--- src/rtl/addsub_rr_sched_pkg.sv ---
// Shared definitions for the round-robin add/sub scheduler.
// Opcodes, FSM state encodings and the default datapath width.
package addsub_rr_sched_pkg;

    localparam int DEFAULT_WIDTH = 32;

    localparam logic OP_ADD = 1'b0;
    localparam logic OP_SUB = 1'b1;

    typedef enum logic [1:0] {
        ST_IDLE = 2'd0,
        ST_EXEC = 2'd1,
        ST_RESP = 2'd2
    } state_e;

endpackage

--- src/rtl/adder_sub.sv ---
// WIDTH-bit adder/subtractor with carry-in and carry-out.
// Subtract is a + ~b + cin; cin = 1 gives a true difference.
module adder_sub
    import addsub_rr_sched_pkg::*;
#(
    parameter int WIDTH = DEFAULT_WIDTH
) (
    input  logic [WIDTH-1:0] a,
    input  logic [WIDTH-1:0] b,
    input  logic             cnt,
    input  logic             cin,
    output logic [WIDTH-1:0] s,
    output logic             cout
);

    logic [WIDTH-1:0] b_eff;

    always_comb begin
        b_eff = b;
        unique case (cnt)
            OP_ADD:  b_eff = b;
            OP_SUB:  b_eff = ~b;
            default: b_eff = b;
        endcase
    end

    assign {cout, s} = {1'b0, a} + {1'b0, b_eff} + {{WIDTH{1'b0}}, cin};

endmodule

--- src/rtl/addsub_rr_sched_rr_arbiter.sv ---
// Combinational round-robin winner select.
// Search starts one past ptr_i and wraps; the pointer lives in the caller.
module rr_arbiter #(
    parameter int N_REQ = 4,
    parameter int ID_W  = 2
) (
    input  logic [N_REQ-1:0] req_valid_i,
    input  logic [ID_W-1:0]  ptr_i,
    output logic [N_REQ-1:0] grant_o,
    output logic [ID_W-1:0]  idx_o
);

    logic            found;
    logic [ID_W-1:0] j;

    always_comb begin
        grant_o = '0;
        idx_o   = '0;
        found   = 1'b0;
        j       = '0;
        for (int k = 1; k <= N_REQ; k++) begin
            j = ID_W'((int'(ptr_i) + k) % N_REQ);
            if (!found && req_valid_i[j]) begin
                found      = 1'b1;
                grant_o[j] = 1'b1;
                idx_o      = j;
            end
        end
    end

endmodule

--- src/rtl/addsub_rr_sched.sv ---
// Round-robin scheduler sharing one adder_sub among N_REQ requesters.
// One op in flight: IDLE grants, EXEC computes, RESP holds the result.
module addsub_rr_sched
    import addsub_rr_sched_pkg::*;
#(
    parameter int N_REQ = 4,
    parameter int WIDTH = DEFAULT_WIDTH,
    parameter int ID_W  = 2
) (
    input  logic                   clk,
    input  logic                   rst,
    input  logic [N_REQ-1:0]       req_valid,
    output logic [N_REQ-1:0]       req_ready,
    input  logic [N_REQ*WIDTH-1:0] req_a,
    input  logic [N_REQ*WIDTH-1:0] req_b,
    input  logic [N_REQ-1:0]       req_op,
    input  logic [N_REQ-1:0]       req_cin,
    output logic                   rsp_valid,
    input  logic                   rsp_ready,
    output logic [WIDTH-1:0]       rsp_s,
    output logic                   rsp_cout,
    output logic [ID_W-1:0]        rsp_id
);

    state_e           state_q;
    logic [ID_W-1:0]  ptr_q;
    logic [ID_W-1:0]  id_q;
    logic [WIDTH-1:0] a_q;
    logic [WIDTH-1:0] b_q;
    logic             op_q;
    logic             cin_q;
    logic             rsp_valid_q;
    logic [WIDTH-1:0] rsp_s_q;
    logic             rsp_cout_q;
    logic [ID_W-1:0]  rsp_id_q;

    logic [N_REQ-1:0] gnt;
    logic [ID_W-1:0]  gnt_idx;
    logic [WIDTH-1:0] a_arr [N_REQ];
    logic [WIDTH-1:0] b_arr [N_REQ];
    logic [WIDTH-1:0] a_d;
    logic [WIDTH-1:0] b_d;
    logic             op_d;
    logic             cin_d;
    logic [WIDTH-1:0] sum;
    logic             co;

    for (genvar g = 0; g < N_REQ; g++) begin : g_unpack
        assign a_arr[g] = req_a[g*WIDTH +: WIDTH];
        assign b_arr[g] = req_b[g*WIDTH +: WIDTH];
    end

    rr_arbiter #(
        .N_REQ (N_REQ),
        .ID_W  (ID_W)
    ) u_arb (
        .req_valid_i (req_valid),
        .ptr_i       (ptr_q),
        .grant_o     (gnt),
        .idx_o       (gnt_idx)
    );

    assign a_d   = a_arr[gnt_idx];
    assign b_d   = b_arr[gnt_idx];
    assign op_d  = req_op[gnt_idx];
    assign cin_d = req_cin[gnt_idx];

    // Held low during reset so no request is ever acknowledged then dropped.
    assign req_ready = (rst && state_q == ST_IDLE) ? gnt : '0;

    adder_sub #(
        .WIDTH (WIDTH)
    ) u_addsub (
        .a    (a_q),
        .b    (b_q),
        .cnt  (op_q),
        .cin  (cin_q),
        .s    (sum),
        .cout (co)
    );

    always_ff @(posedge clk) begin
        if (!rst) begin
            state_q     <= ST_IDLE;
            ptr_q       <= ID_W'(N_REQ - 1);
            id_q        <= '0;
            a_q         <= '0;
            b_q         <= '0;
            op_q        <= 1'b0;
            cin_q       <= 1'b0;
            rsp_valid_q <= 1'b0;
            rsp_s_q     <= '0;
            rsp_cout_q  <= 1'b0;
            rsp_id_q    <= '0;
        end else begin
            case (state_q)
                ST_IDLE: begin
                    if (|req_valid) begin
                        a_q     <= a_d;
                        b_q     <= b_d;
                        op_q    <= op_d;
                        cin_q   <= cin_d;
                        id_q    <= gnt_idx;
                        ptr_q   <= gnt_idx;
                        state_q <= ST_EXEC;
                    end
                end
                ST_EXEC: begin
                    rsp_s_q     <= sum;
                    rsp_cout_q  <= co;
                    rsp_id_q    <= id_q;
                    rsp_valid_q <= 1'b1;
                    state_q     <= ST_RESP;
                end
                ST_RESP: begin
                    if (rsp_ready) begin
                        rsp_valid_q <= 1'b0;
                        state_q     <= ST_IDLE;
                    end
                end
                default: state_q <= ST_IDLE;
            endcase
        end
    end

    assign rsp_valid = rsp_valid_q;
    assign rsp_s     = rsp_s_q;
    assign rsp_cout  = rsp_cout_q;
    assign rsp_id    = rsp_id_q;

endmodule

--- config.mk ---
export PLATFORM = ihp-sg13g2
export DESIGN_NAME = addsub_rr_sched
export DESIGN_NICKNAME = d
export VERILOG_FILES = /design/src/rtl/addsub_rr_sched_pkg.sv /design/src/rtl/adder_sub.sv /design/src/rtl/addsub_rr_sched_rr_arbiter.sv /design/src/rtl/addsub_rr_sched.sv
export SDC_FILE = /design/constraint.sdc
export NUM_CORES = 1
export LEC_CHECK = 0
export ABC_AREA = 0
export BUFFER_PORTS_ARGS = -buffer_cell sg13g2_buf_2
export CORE_MARGIN = 20
export CORE_UTILIZATION = 55
export DETAILED_ROUTE_END_ITERATION = 7
export PLACE_DENSITY = 0.78
export SYNTH_ARGS = -nofsm -noshare
export SYNTH_HDL_FRONTEND = slang
export SYNTH_HIERARCHICAL = 1
export SYNTH_SLANG_ARGS = --single-unit
--- constraint.sdc ---
create_clock -name clk -period 4.3 [get_ports clk]
set_clock_uncertainty 0.2 [all_clocks]
set_input_delay 0 -clock clk [delete_from_list [all_inputs] [get_ports clk]]
set_output_delay 0 -clock clk [all_outputs]
set_load 0.01 [all_outputs]
After elaboration in Yosys (flattened, before gate mapping)
Cells that the tools add are included.
- output and inout bits: 40
- word-level logic and storage cells: 98
- input bits: 271
- bits in registers: 108
- eq/ne operators: 4
- add/subtract/negate cells: 6
- multiplexer cells: 44
- reduce and logical (&&, ||, !) cells: 17
- bitwise gates (word level): 6
- $lt $le $gt $ge: 10
- operators with widths (kind ; count):
    binary-select mux 32 bit (select 2 bit) ; 2
    two-way mux 32 bit ; 4
    case mux 32 bit (2 select lines) ; 1
    adder 32 x 32 -> 33 bit ; 1
    adder 33 x 1 -> 33 bit ; 1
    NOT 32 bit ; 1
    two-way mux 4 bit ; 5
    less-than comparator 2 x 3 -> 1 bit (second input constant) ; 5
    two-way mux 1 bit ; 14
    binary-select mux 1 bit (select 2 bit) ; 6
    two-way mux 2 bit ; 6
    OR 4 bit ; 3
    demux 1 bit (select 2 bit) ; 4
    >= comparator 2 x 1 -> 1 bit (second input constant) ; 4
    logical AND 1 bit ; 8
    case mux 2 bit (3 select lines) ; 1
    AND reduction 2 bit ; 3
    adder 2 x 1 -> 2 bit (second input constant) ; 2
    adder 2 bit (second input constant) ; 2
    OR reduction 4 bit ; 1
    >= comparator 3 bit (second input constant) ; 1
    logical NOT 1 bit ; 3
    NOT 2 -> 3 bit ; 1
    == test 2 x 1 -> 1 bit (second input constant) ; 1
    other kinds (7) ; 7

Depth between registers and ports, before layout
Gate-level depths: netlist (run 1).
- word-level depth: 17
- gate-level depth with buffers: 16
- gate-level depth less buffers: 12

Modules after synthesis
Netlist (run 1), hierarchy kept.
- by module, submodules not included (module ; seq. area each (um^2) ; times used ; cells each ; area each (um^2)):
    addsub_rr_sched ; 5290.8 ; 1 ; 573 ; 11655.7
    adder_sub ; 0.0 ; 1 ; 629 ; 6300.5
    rr_arbiter ; 0.0 ; 1 ; 37 ; 330.2

Worst setup path after synthesis (run 1)
OpenSTA, ideal clock, no wires.
- path kind: reg2reg
- from: register op_q
- to: register rsp_s_q[27], in the netlist rsp_s[27]
- period minus slack after synthesis: 2.137 ns
- required time: 3.974 ns
- library setup time: 0.126 ns
- path buffers: 3
- arrival time: 1.811 ns
- path slack: 2.163 ns
- stages on the path, launching flop included: 16
- cell sequence: dfrbpq_1 -> buf_16 -> nor2b_2 -> a22oi_1 -> o21ai_1 -> buf_4 -> or3_2 -> nand3_1 -> a221oi_1 -> a22oi_1 -> o21ai_1 -> buf_2 -> a21oi_1 -> nor4_2 -> nand2_1 -> a21oi_1
- word-level cells in the longest chain between the ends: 4
- ends and longest elaborated chain (element ; line ; source):
    from (decl) ; addsub_rr_sched.sv:30 ; logic op_q;
    from (signal assigned) ; addsub_rr_sched.sv:101 ; op_q <= op_d;
    NOT 1 bit ; adder_sub.sv:20 ; unique case (cnt)
    case mux 32 bit (2 select lines) * ; adder_sub.sv:20 ;
    adder 32 x 32 -> 33 bit * ; adder_sub.sv:27 ; assign {cout, s} = {1'b0, a} + {1'b0, b_eff} + {{WIDTH{1'b0}}, cin};
    adder 33 x 1 -> 33 bit * ; adder_sub.sv:27 ;
    named net sum[27] ; addsub_rr_sched.sv:45 ; logic [WIDTH-1:0] sum;
    to (signal assigned) ; addsub_rr_sched.sv:109 ; rsp_s_q <= sum;
    to (decl) ; addsub_rr_sched.sv:33 ; logic [WIDTH-1:0] rsp_s_q;
Mark *: on every way through the listed nets, which the timed path passes. The rest lies on a longest branch.
A chain may end at the register's enable or synchronous reset.

Final worst setup path (run 1)
- from: register op_q
- to: register rsp_s_q[31], in the netlist rsp_s[31]
Same word-level chain as after synthesis.

==> metrics, run 1 <==
outcome finished, violations left; failing checks max-fanout violations; Worst Path Arrival approximately 3.0 ns; GRT Resource Usage Total ~15%; fmax roughly 330 MHz; clk sinks between 100 and 150; Multi-input gate area roughly 0.011 mm2; Tcrit/Tclk final 70.71%; Seq pwr share between 40% and 50%; Cell Pwr Density 170.1 mW/mm2; num ports just over 300; critical path peak fanout 8; Critical Path RT around 4.3 ns; HP Start rsp_ready; WL/cell roughly 30 um; LEAKAGE a little under 700 nW; total number of vias 11660; Worst Tran Pin Value approximately 0.64 ns; crit-path cells buf_1 -> buf_1 -> buf_1 -> buf_1 -> and4_1 -> o21ai_1 -> nand3_1 -> nor2_1 -> a221oi_1 -> a22oi_1 -> o21ai_1 -> a21oi_1 -> nor4_2 -> nand2_1 -> a21oi_1; Clk Latency, worst-skew pair roughly 0.30 ns; CTS tree built; Most common cell on crit path buf_1; minimum clock period just over 3 ns; Crit. End Element register; fin. max-slew vios 0; vias in the first global route approximately 12000; max-cap violations 0; max-fanout violation count 1; post-synth top area share 28.93%; Rows between 40 and 50; Setup Viol. Count Final 0; DIE AREA around 0.05 mm2; clock-pin slew on the worst setup and hold paths 0.03 ns; Nets roughly 2100; drt total wl between 50000 and 60000 um; Yosys reg bits around 110; Root Driver buf_8; die extent in y roughly 220 um; largest net degree at the start of global routing 17; Min-Delay Path Depth 3; PortBufs 310; synth-to-layout area growth 33.60%; Synth area leaders dfrbpq_1, mux4_1, a21oi_1; Final Hold Vio Count 0; Synth area leader dfrbpq_1; Antenna Violating Nets Remaining 0; flop2flop setup slack 1.26 ns; register area between 0.005 and 0.006 mm2; crit path launch type register; worst slew margin relative to its limit 74.49%; Longest Clk Path Bufs 2; DP HPWL just under 40000 um; H-tree level count 4; Internal around 3.0 mW; setup_tns 0 ns; slowest CP cell a221oi_1; GR Overflow Total 0; Yosys warning total 5; Comb power frac 39.3%; fillcell total 1386; Starting Density a little under three fifths; cell count after synthesis roughly 1200; synth cell count leaders a21oi_1, o21ai_1, nand2_1, dfrbpq_1, nand3_1; Final Util around 76%; first drt pass iteration count 5; cell area after layout 0.02443 mm2; initial antenna violation count 0; Crit Path Category register to register; Post-DP Area 0.02138 mm2; Top FF cell, synth dfrbpq_1; crit-path max cell delay just over 0.4 ns; sw frac 28.60%; number of buffers created by CTS 17; Reg-to-Reg End rsp_s[31]; worst hold margin 0.03329 ns; Clk pwr share about a fifth; Reg2Reg Launch Point op_q; Psw 1.189 mW; post-CTS setup buffers 0; DRT iter0 DRCs between 800 and 900; Power, Total about 4.2 mW; VDD IR max approximately 0.0024 V; worst min path class input pin to register; Core Area around 0.032 mm2; sequential area share after synthesis between 20 and 30%; Yosys cell types 38; fraction of layout cells with a size suffix above 1 ~18%; drt drc 0; hold endpoint rsp_valid; Chip Width ~220 um; first-pass GRT wire length about 82000 um; # Taps 0; Synth Area per Inst ~15 um2; Mapped Area ~0.018 mm2; routed vias/inst 6.384; antenna cell count 0; FF-to-FF path depth 15; RSZ-0062 raised after global routing no; RePlAce Congestion 0.6482; most common cell in the netlist a21oi_1
worst max path at each step:
stage / from / to / slack [ns]
4_1_cts: op_q / rsp_s[31] / 1.33
3_5_place_dp: op_q / rsp_s[31] / 1.36
5_1_grt: op_q / rsp_s[31] / 1.07
3_3_place_gp: op_q / rsp_s[27] / 1.48
6_report: op_q / rsp_s[31] / 1.26
2_1_floorplan: op_q / rsp_s[27] / 2.16
routing by layer:
metal / routed length, um / track usage, %
Metal5: 12 / 0
Metal4: 3849 / 1.362
Metal3: 25150 / 23.86
Metal2: 26250 / 34.49
critical path, delay by kind of cell (launching register included):
family / cells / cell delay, ns
buffers and inverters: 4 / 0.73
AOI/OAI and AO/OA: 6 / 1.22
DFF: 1 / 0.19
and+or+nand+nor: 5 / 0.57
cells in the final DEF, fill, tap and decap left out, types with 4 or more instances in the layout:
cell,Yosys,final
buf_2,36,310
a21oi_1,167,167
dlygate4sd3_1,0,140
o21ai_1,139,139
buf_1,54,132
nand2_1,122,122
dfrbpq_1,108,108
tiehi,1,108
nand3_1,97,97
mux4_1,66,66
xnor2_1,66,66
nor2_1,57,57
inv_1,40,44
nor2b_1,29,29
xor2_1,28,28
nand2b_1,27,27
and2_1,26,26
a22oi_1,25,25
nor3_1,22,22
a221oi_1,19,19
or2_1,18,18
buf_16,6,16
a21o_1,12,12
or3_1,8,8
nor4_1,7,7
and3_1,5,5
mux2_1,5,5
or4_1,4,4
nor4_2,4,4
nand3b_1,4,4
registers in the layout, indices dropped and copies added, names as in the netlist:
signal	flops
op_q	1
rsp_cout	1
state_q	2
a_q	32
rsp_s	32
cin_q	1
b_q	32
id_q	2
rsp_id	2
rsp_valid	1
ptr_q	2
cells by family (layout without fill, tap and decap cells):
family,after synthesis,after routing,share of synthesized area (%)
and+or+nand+nor,439,439,21.02
buffers and inverters,163,644,9.208
muxes,71,71,14.25
DFF,108,108,28.93
AOI/OAI and AO/OA,363,363,19.09
xor gates and xnor gates,94,94,7.461
other,1,108,0.03969
metrics by stage:
stage / std cells / setup WS, ns
2_1_floorplan: 1346 / 2.163
3_3_place_gp: 1666 / 1.483
3_5_place_dp: 1666 / 1.358
4_1_cts: 1827 / 1.327
5_1_grt: 1827 / 1.072
6_report: 1827 / 1.260
layout make-up:
cell class                      instances  area share, %
Clock buffer                           17          3.067
Clock inverter                          4        0.08911
Inverter                               41         0.9208
Multi-Input combinational cell        967          46.27
Sequential cell                       108          21.65
Tie cell                              108          3.208
Timing Repair Buffer                  582          24.79
power by group through the flow:
stage / Combinational (mW) / Sequential (mW) / Clock (mW)
floorplan: 1.11 / 1.62 / 0
global placement: 1.34 / 1.67 / 0
CTS: 1.56 / 1.66 / 0.873
global route: 1.75 / 1.68 / 0.908
detailed placement: 1.36 / 1.67 / 0
finish: 1.63 / 1.66 / 0.861
repair_timing:
action / CTS / global route
hold buffers: 140 / 0
gates resized for setup: 0 / 0
endpoints found under the setup margin: 0 / 0
hold endpoints to repair: 89 / 0
Power figures use the tool's default switching activity.
==> run 2: changes to the inputs <==
CORE_UTILIZATION = 50   (was 55)
PLACE_DENSITY = 0.75   (was 0.78)
clock period = 2.47 ns   (was 4.3 ns; I/O delays follow)
==> run 2 against run 1 <==
Clock-buffer cell count stayed put. Critical path type unchanged. First-iteration DRC count is 8.8% higher. Final cell count is 3.3% higher. Worst hold slack better by 0.035 ns. Worst setup slack worse by 1.2 ns. Largest power group unchanged. The flow still finishes with violations (max-fanout violations). Clock power is 74% higher. Flip-flop and latch count stayed put.
==> metrics, run 2 (synthesized netlist as in run 1, its figures left out) <==
outcome finished, violations left (unchanged); failing checks max-fanout violations (unchanged); Power, Total 7.295 mW (was 4.157 mW); Cell Pwr Density 290.5 mW/mm2 (was 170.1 mW/mm2); Root Driver buf_8 (unchanged); commonest non-fill, non-tap cell in the layout buf_2 (unchanged); fin. max-slew vios 0 (unchanged); LEAKAGE 836.3 nW (was 686.7 nW); Longest Clk Path Bufs 2 (unchanged); first-pass GRT wire length 81490 um (was 82380 um); largest net degree at the start of global routing 17 (unchanged); critical path peak fanout 7 (was 8); Antenna Violating Nets Remaining 0 (unchanged); PortBufs 310 (unchanged); worst min path class input pin to register (unchanged); # Taps 0 (unchanged); initial antenna violation count 0 (unchanged); H-tree level count 4 (unchanged); Critical Path RT 2.46 ns (was 4.28 ns); number of buffers created by CTS 17 (unchanged); Core Area 0.03538 mm2 (was 0.03232 mm2); crit path launch type register (unchanged); first drt pass iteration count 5 (unchanged); Post-DP Area 0.02175 mm2 (was 0.02138 mm2); die extent in y 231.2 um (was 222.3 um); worst hold margin 0.06821 ns (was 0.03329 ns); GRT Resource Usage Total 13.08% (was 14.62%); routed vias/inst 6.230 (was 6.384); Final Hold Vio Count 0 (unchanged); synth-to-layout area growth 37.32% (was 33.60%); Rows 49 (was 47); max-fanout violation count 1 (unchanged); Setup Viol. Count Final 0 (unchanged); worst slew margin relative to its limit 81.87% (was 74.49%); Crit. End Element register (unchanged); Worst Tran Pin Value 0.4545 ns (was 0.6397 ns); GR Overflow Total 0 (unchanged); RePlAce Congestion 0.6510 (was 0.6482); clk sinks 108 (unchanged); vias in the first global route 11680 (was 11650); fmax 416.0 MHz (was 328.9 MHz); cell area after layout 0.02511 mm2 (was 0.02443 mm2); Worst Path Arrival 2.39 ns (was 3.02 ns); total number of vias 11760 (was 11660); drt drc 0 (unchanged); Starting Density 51.68% (was 56.58%); Clk Latency, worst-skew pair 0.32 ns (was 0.30 ns); clock-pin slew on the worst setup and hold paths 0.03 ns (about the same); Final Util 70.97% (was 75.60%); num ports 311 (unchanged); WL/cell 29.23 um (was 30.25 um); drt total wl 55190 um (was 55260 um); fraction of layout cells with a size suffix above 1 20.07% (was 18.45%); Nets 2157 (was 2096); VDD IR max 0.007932 V (was 0.002449 V); minimum clock period 2.404 ns (was 3.040 ns); Chip Width 231.2 um (was 222.3 um); DP HPWL 40430 um (was 38400 um); DRT iter0 DRCs 960 (was 882); Crit Path Category register to register (unchanged); CTS tree built (unchanged); Tcrit/Tclk final 97.32% (was 70.71%); max-cap violations 0 (unchanged); DIE AREA 0.05347 mm2 (was 0.04944 mm2); most frequent cells in the layout buf_2, a21oi_1, dlygate4sd3_1, buf_1, o21ai_1 (was buf_2, a21oi_1, dlygate4sd3_1, o21ai_1, buf_1); antenna cell count 0 (unchanged); setup_tns 0 ns (unchanged)
==> run 2: report_power, final <==
| group | internal [mW] | total [mW] | switching, mW |
|---|---|---|---|
| Clock | 0.978 | 1.50 | 0.518 |
| Sequential | 2.70 | 2.90 | 0.202 |
| Combinational | 1.54 | 2.90 | 1.36 |
| Total | 5.22 | 7.29 | 2.08 |
==> run 2: path summary, 6_finish.rpt <==
kind | startpoint | end | slack (ns) | cells past startpoint
max reg2reg | b_q[10] | rsp_s[29] | 0.07 | 15
max | b_q[10] | rsp_s[29] | 0.07 | 15
min | rst | ptr_q[0] | 0.07 | 3
min reg2reg | rsp_s[30] | rsp_s[30] | 0.10 | 2
==> run 2: through the flow <==
| step | worst slack (ns) | std cells |
|---|---|---|
| finish | 0.06621 | 1888 |
| global route | -0.03719 | 1888 |
| CTS | 0.01657 | 1870 |
| detailed placement | 0.08488 | 1701 |
| global placement | 0.1960 | 1701 |
| floorplan | 0.3333 | 1346 |
==> run 2: worst max-delay path, stage by stage (launching register included) <==
cell and delay [ns]:
dfrbpq_1 0.25, inv_1 0.10, o21ai_1 0.13, a221oi_1 0.21, or4_1 0.16, buf_1 0.08
a21oi_1 0.06, a221oi_1 0.20, a22oi_1 0.15, buf_1 0.12, a21oi_2 0.15, buf_1 0.12
a21oi_1 0.10, nor4_2 0.13, nand2_1 0.07, a21oi_1 0.07
==> run 2: metal layers <==
metal / wire length, um / vias to the layer above / track usage [%]
Metal5: 0 / - / 0
Metal4: 3435 / 0 / 0.8929
Metal3: 24770 / 487 / 21.13
Metal2: 26990 / 5516 / 31.46
Metal1: - / 5759 / -
==> run 2: layout make-up <==
| class | instances | area (um2) |
|---|---|---|
| Clock buffer | 17 | 749.3 |
| Multi-Input combinational cell | 967 | 11310 |
| Timing Repair Buffer | 643 | 6719 |
| Clock inverter | 4 | 21.77 |
| Fill cell | 1648 | 10270 |
| Inverter | 41 | 225.0 |
| Tie cell | 108 | 783.8 |
| Sequential cell | 108 | 5302 |
==> run 2: repair_timing <==
action                     in CTS  in global routing
hold endpoints to repair       75                  2
resized for setup               0                  7
setup buffers                   0                 16
setup endpoints to repair       0                 49
hold buffers                  148                  2
==> run 3: changes to the inputs <==
PLACE_DENSITY = 0.77   (was 0.75)
==> run 3 against run 2 <==
The run still ends with max-fanout violations unresolved. Clock power is essentially flat. Cell area shrank 1.1%. Combinational power is essentially flat. Register-to-register slack gained 0.05 ns.
==> metrics, run 3 (synthesized netlist as in run 1, its figures left out) <==
num ports 311 (unchanged); Reg-to-Reg End rsp_s[27] (was rsp_s[29]); PortBufs 310 (unchanged); Crit. End Element register (unchanged); most frequent cells in the layout buf_2, a21oi_1, buf_1, o21ai_1, dlygate4sd3_1 (was buf_2, a21oi_1, dlygate4sd3_1, buf_1, o21ai_1); Chip Width 231.2 um (unchanged); Worst Tran Pin Value 0.3999 ns (was 0.4545 ns); commonest non-fill, non-tap cell in the layout buf_2 (unchanged); GR Overflow Total 0 (unchanged); die extent in y 231.2 um (unchanged); Clk pwr share 20.5% (about the same); Crit Path Category register to register (unchanged); WL/cell 27.96 um (was 29.23 um); Tcrit/Tclk final 95.16% (was 97.32%); failing checks max-fanout violations (unchanged); Seq pwr share 40.0% (was 39.8%); DRT iter0 DRCs 691 (was 960); fmax 425.5 MHz (was 416.0 MHz); Psw 2.035 mW (was 2.078 mW); total number of vias 11330 (was 11760); first-pass GRT wire length 79030 um (was 81490 um); fin. max-slew vios 0 (unchanged); Root Driver buf_8 (unchanged); Comb power frac 39.5% (was 39.7%); worst slew margin relative to its limit 84.05% (was 81.87%); crit-path cells and2_1 -> a22oi_1 -> a221oi_1 -> or4_1 -> o21ai_1 -> a221oi_1 -> a22oi_1 -> buf_1 -> a21oi_2 -> a21oi_1 -> nor4_2 -> nand2_1 -> a21oi_1 (was inv_1 -> o21ai_1 -> a221oi_1 -> or4_1 -> buf_1 -> a21oi_1 -> a221oi_1 -> a22oi_1 -> buf_1 -> a21oi_2 -> buf_1 -> a21oi_1 -> nor4_2 -> nand2_1 -> a21oi_1); Worst Path Arrival 2.33 ns (was 2.39 ns); DIE AREA 0.05347 mm2 (unchanged); Core Area 0.03538 mm2 (unchanged); Final Util 70.20% (was 70.97%); Multi-input gate area 0.01131 mm2 (about the same); Setup Viol. Count Final 0 (unchanged); clock-pin slew on the worst setup and hold paths 0.03 ns (about the same); Starting Density 51.68% (unchanged); initial antenna violation count 0 (unchanged); flop2flop setup slack 0.12 ns (was 0.07 ns); Post-DP Area 0.02179 mm2 (was 0.02175 mm2); max-cap violations 0 (unchanged); Crit path depth 13 (was 15); worst min path class input pin to register (unchanged); slowest CP cell dfrbpq_1 (unchanged); sw frac 28.04% (was 28.48%); Rows 49 (unchanged); CP Launch Point a_q[9] (was b_q[10]); Critical Path RT 2.45 ns (was 2.46 ns); non-filler instance count after layout 1860 (was 1888); CP bufs+invs 1 (was 4); crit-path max cell delay 0.24 ns (was 0.25 ns); crit path to rsp_s[27] (was rsp_s[29]); first drt pass iteration count 5 (unchanged); Final Hold Vio Count 0 (unchanged); # Taps 0 (unchanged); CTS tree built (unchanged); Longest Clk Path Bufs 2 (unchanged); RSZ-0062 raised after global routing no; clk sinks 108 (unchanged); antenna cell count 0 (unchanged); Antenna Violating Nets Remaining 0 (unchanged); drt total wl 52010 um (was 55190 um); largest net degree at the start of global routing 17 (unchanged); number of buffers created by CTS 17 (unchanged); setup_tns 0 ns (unchanged); Nets 2129 (was 2157); # placed instances 1699 (was 1701); minimum clock period 2.350 ns (was 2.404 ns); register area 0.005293 mm2 (was 0.005302 mm2); Reg2Reg Launch Point a_q[9] (was b_q[10]); FF-to-FF path depth 13 (was 15); routed vias/inst 6.090 (was 6.230); H-tree level count 4 (unchanged); outcome finished, violations left (unchanged); Cell Pwr Density 292.2 mW/mm2 (was 290.5 mW/mm2); cell area after layout 0.02484 mm2 (was 0.02511 mm2); crit path launch type register (unchanged); LEAKAGE 852.7 nW (was 836.3 nW); GRT Resource Usage Total 12.58% (was 13.08%); DP HPWL 40270 um (was 40430 um); fraction of layout cells with a size suffix above 1 19.57% (was 20.07%); max-fanout violation count 1 (unchanged); critical path peak fanout 7 (unchanged); VDD IR max 0.004479 V (was 0.007932 V); fillcell total 1660 (was 1648); Clk Latency, worst-skew pair 0.31 ns (was 0.32 ns); RePlAce Congestion 0.6413 (was 0.6510); vias in the first global route 11440 (was 11680); drt drc 0 (unchanged); Internal 5.222 mW (was 5.217 mW); CP top delay family compound AO/OA/AOI/OAI gates (unchanged); worst hold margin 0.03014 ns (was 0.06821 ns); synth-to-layout area growth 35.84% (was 37.32%)
## run 3: layer usage
layer   up-vias  part of all wire (%)  global-route usage (%)  routed length (um)
Metal3      391                    46                   20.65               23830
Metal5        -                  0.17                       0                  88
Metal2     5232                    50                   30.06               25760
Metal1     5693                     -                       -                   -
Metal4       12                   4.5                  0.6494                2329
## run 3: power by group through the flow
stage | Clock (mW) | Combinational (mW) | Sequential (mW)
6_report | 1.49 | 2.87 | 2.90
3_5_place_dp | 0 | 2.46 | 2.92
4_1_cts | 1.51 | 2.80 | 2.90
2_1_floorplan | 0 | 1.94 | 2.82
3_3_place_gp | 0 | 2.42 | 2.91
5_1_grt | 1.57 | 3.10 | 2.93
## run 3: repair_timing
item	4_1_cts	5_1_grt
resized for setup	0	1
endpoints found under the setup margin	0	38
endpoints found under the hold margin	75	0
setup buffers	0	3
hold buffers	137	0
## run 3: worst reg2reg max path: cells and delay by family, from the launching register on
| kind | cells | stage delay, ns |
|---|---|---|
| AND/OR/NAND/NOR | 4 | 0.53 |
| flip-flops | 1 | 0.24 |
| buffers and inverters | 1 | 0.13 |
| AO/OA/AOI/OAI | 8 | 1.13 |
## run 3: cell type report
cell class                 count  area share [%]
clock inverter                 4         0.08765
multi-input combinational    967           45.51
inverter                      41          0.9057
sequential                   108           21.31
tie                          108           3.155
clock buffer                  17           3.017
timing repair buffer         615           26.02
## run 3: worst min-delay path by stage
stage	from	endpoint	slack, ns	depth (start not counted)
floorplan	rst	ptr_q[0]	-0.12	1
global placement	rsp_ready	rsp_valid	-0.04	2
detailed placement	rst	ptr_q[1]	-0.03	2
CTS	req_valid[0]	id_q[0]	0.02	5
global route	req_valid[0]	b_q[4]	0.05	5
finish	req_valid[0]	id_q[0]	0.03	6
## run 3: metrics by stage
step,power [mW],worst slack (ns)
finish,7.258,0.1197
CTS,7.215,0.04665
global route,7.608,0.01560
global placement,5.329,0.1437
detailed placement,5.386,0.05120
floorplan,4.762,0.3333
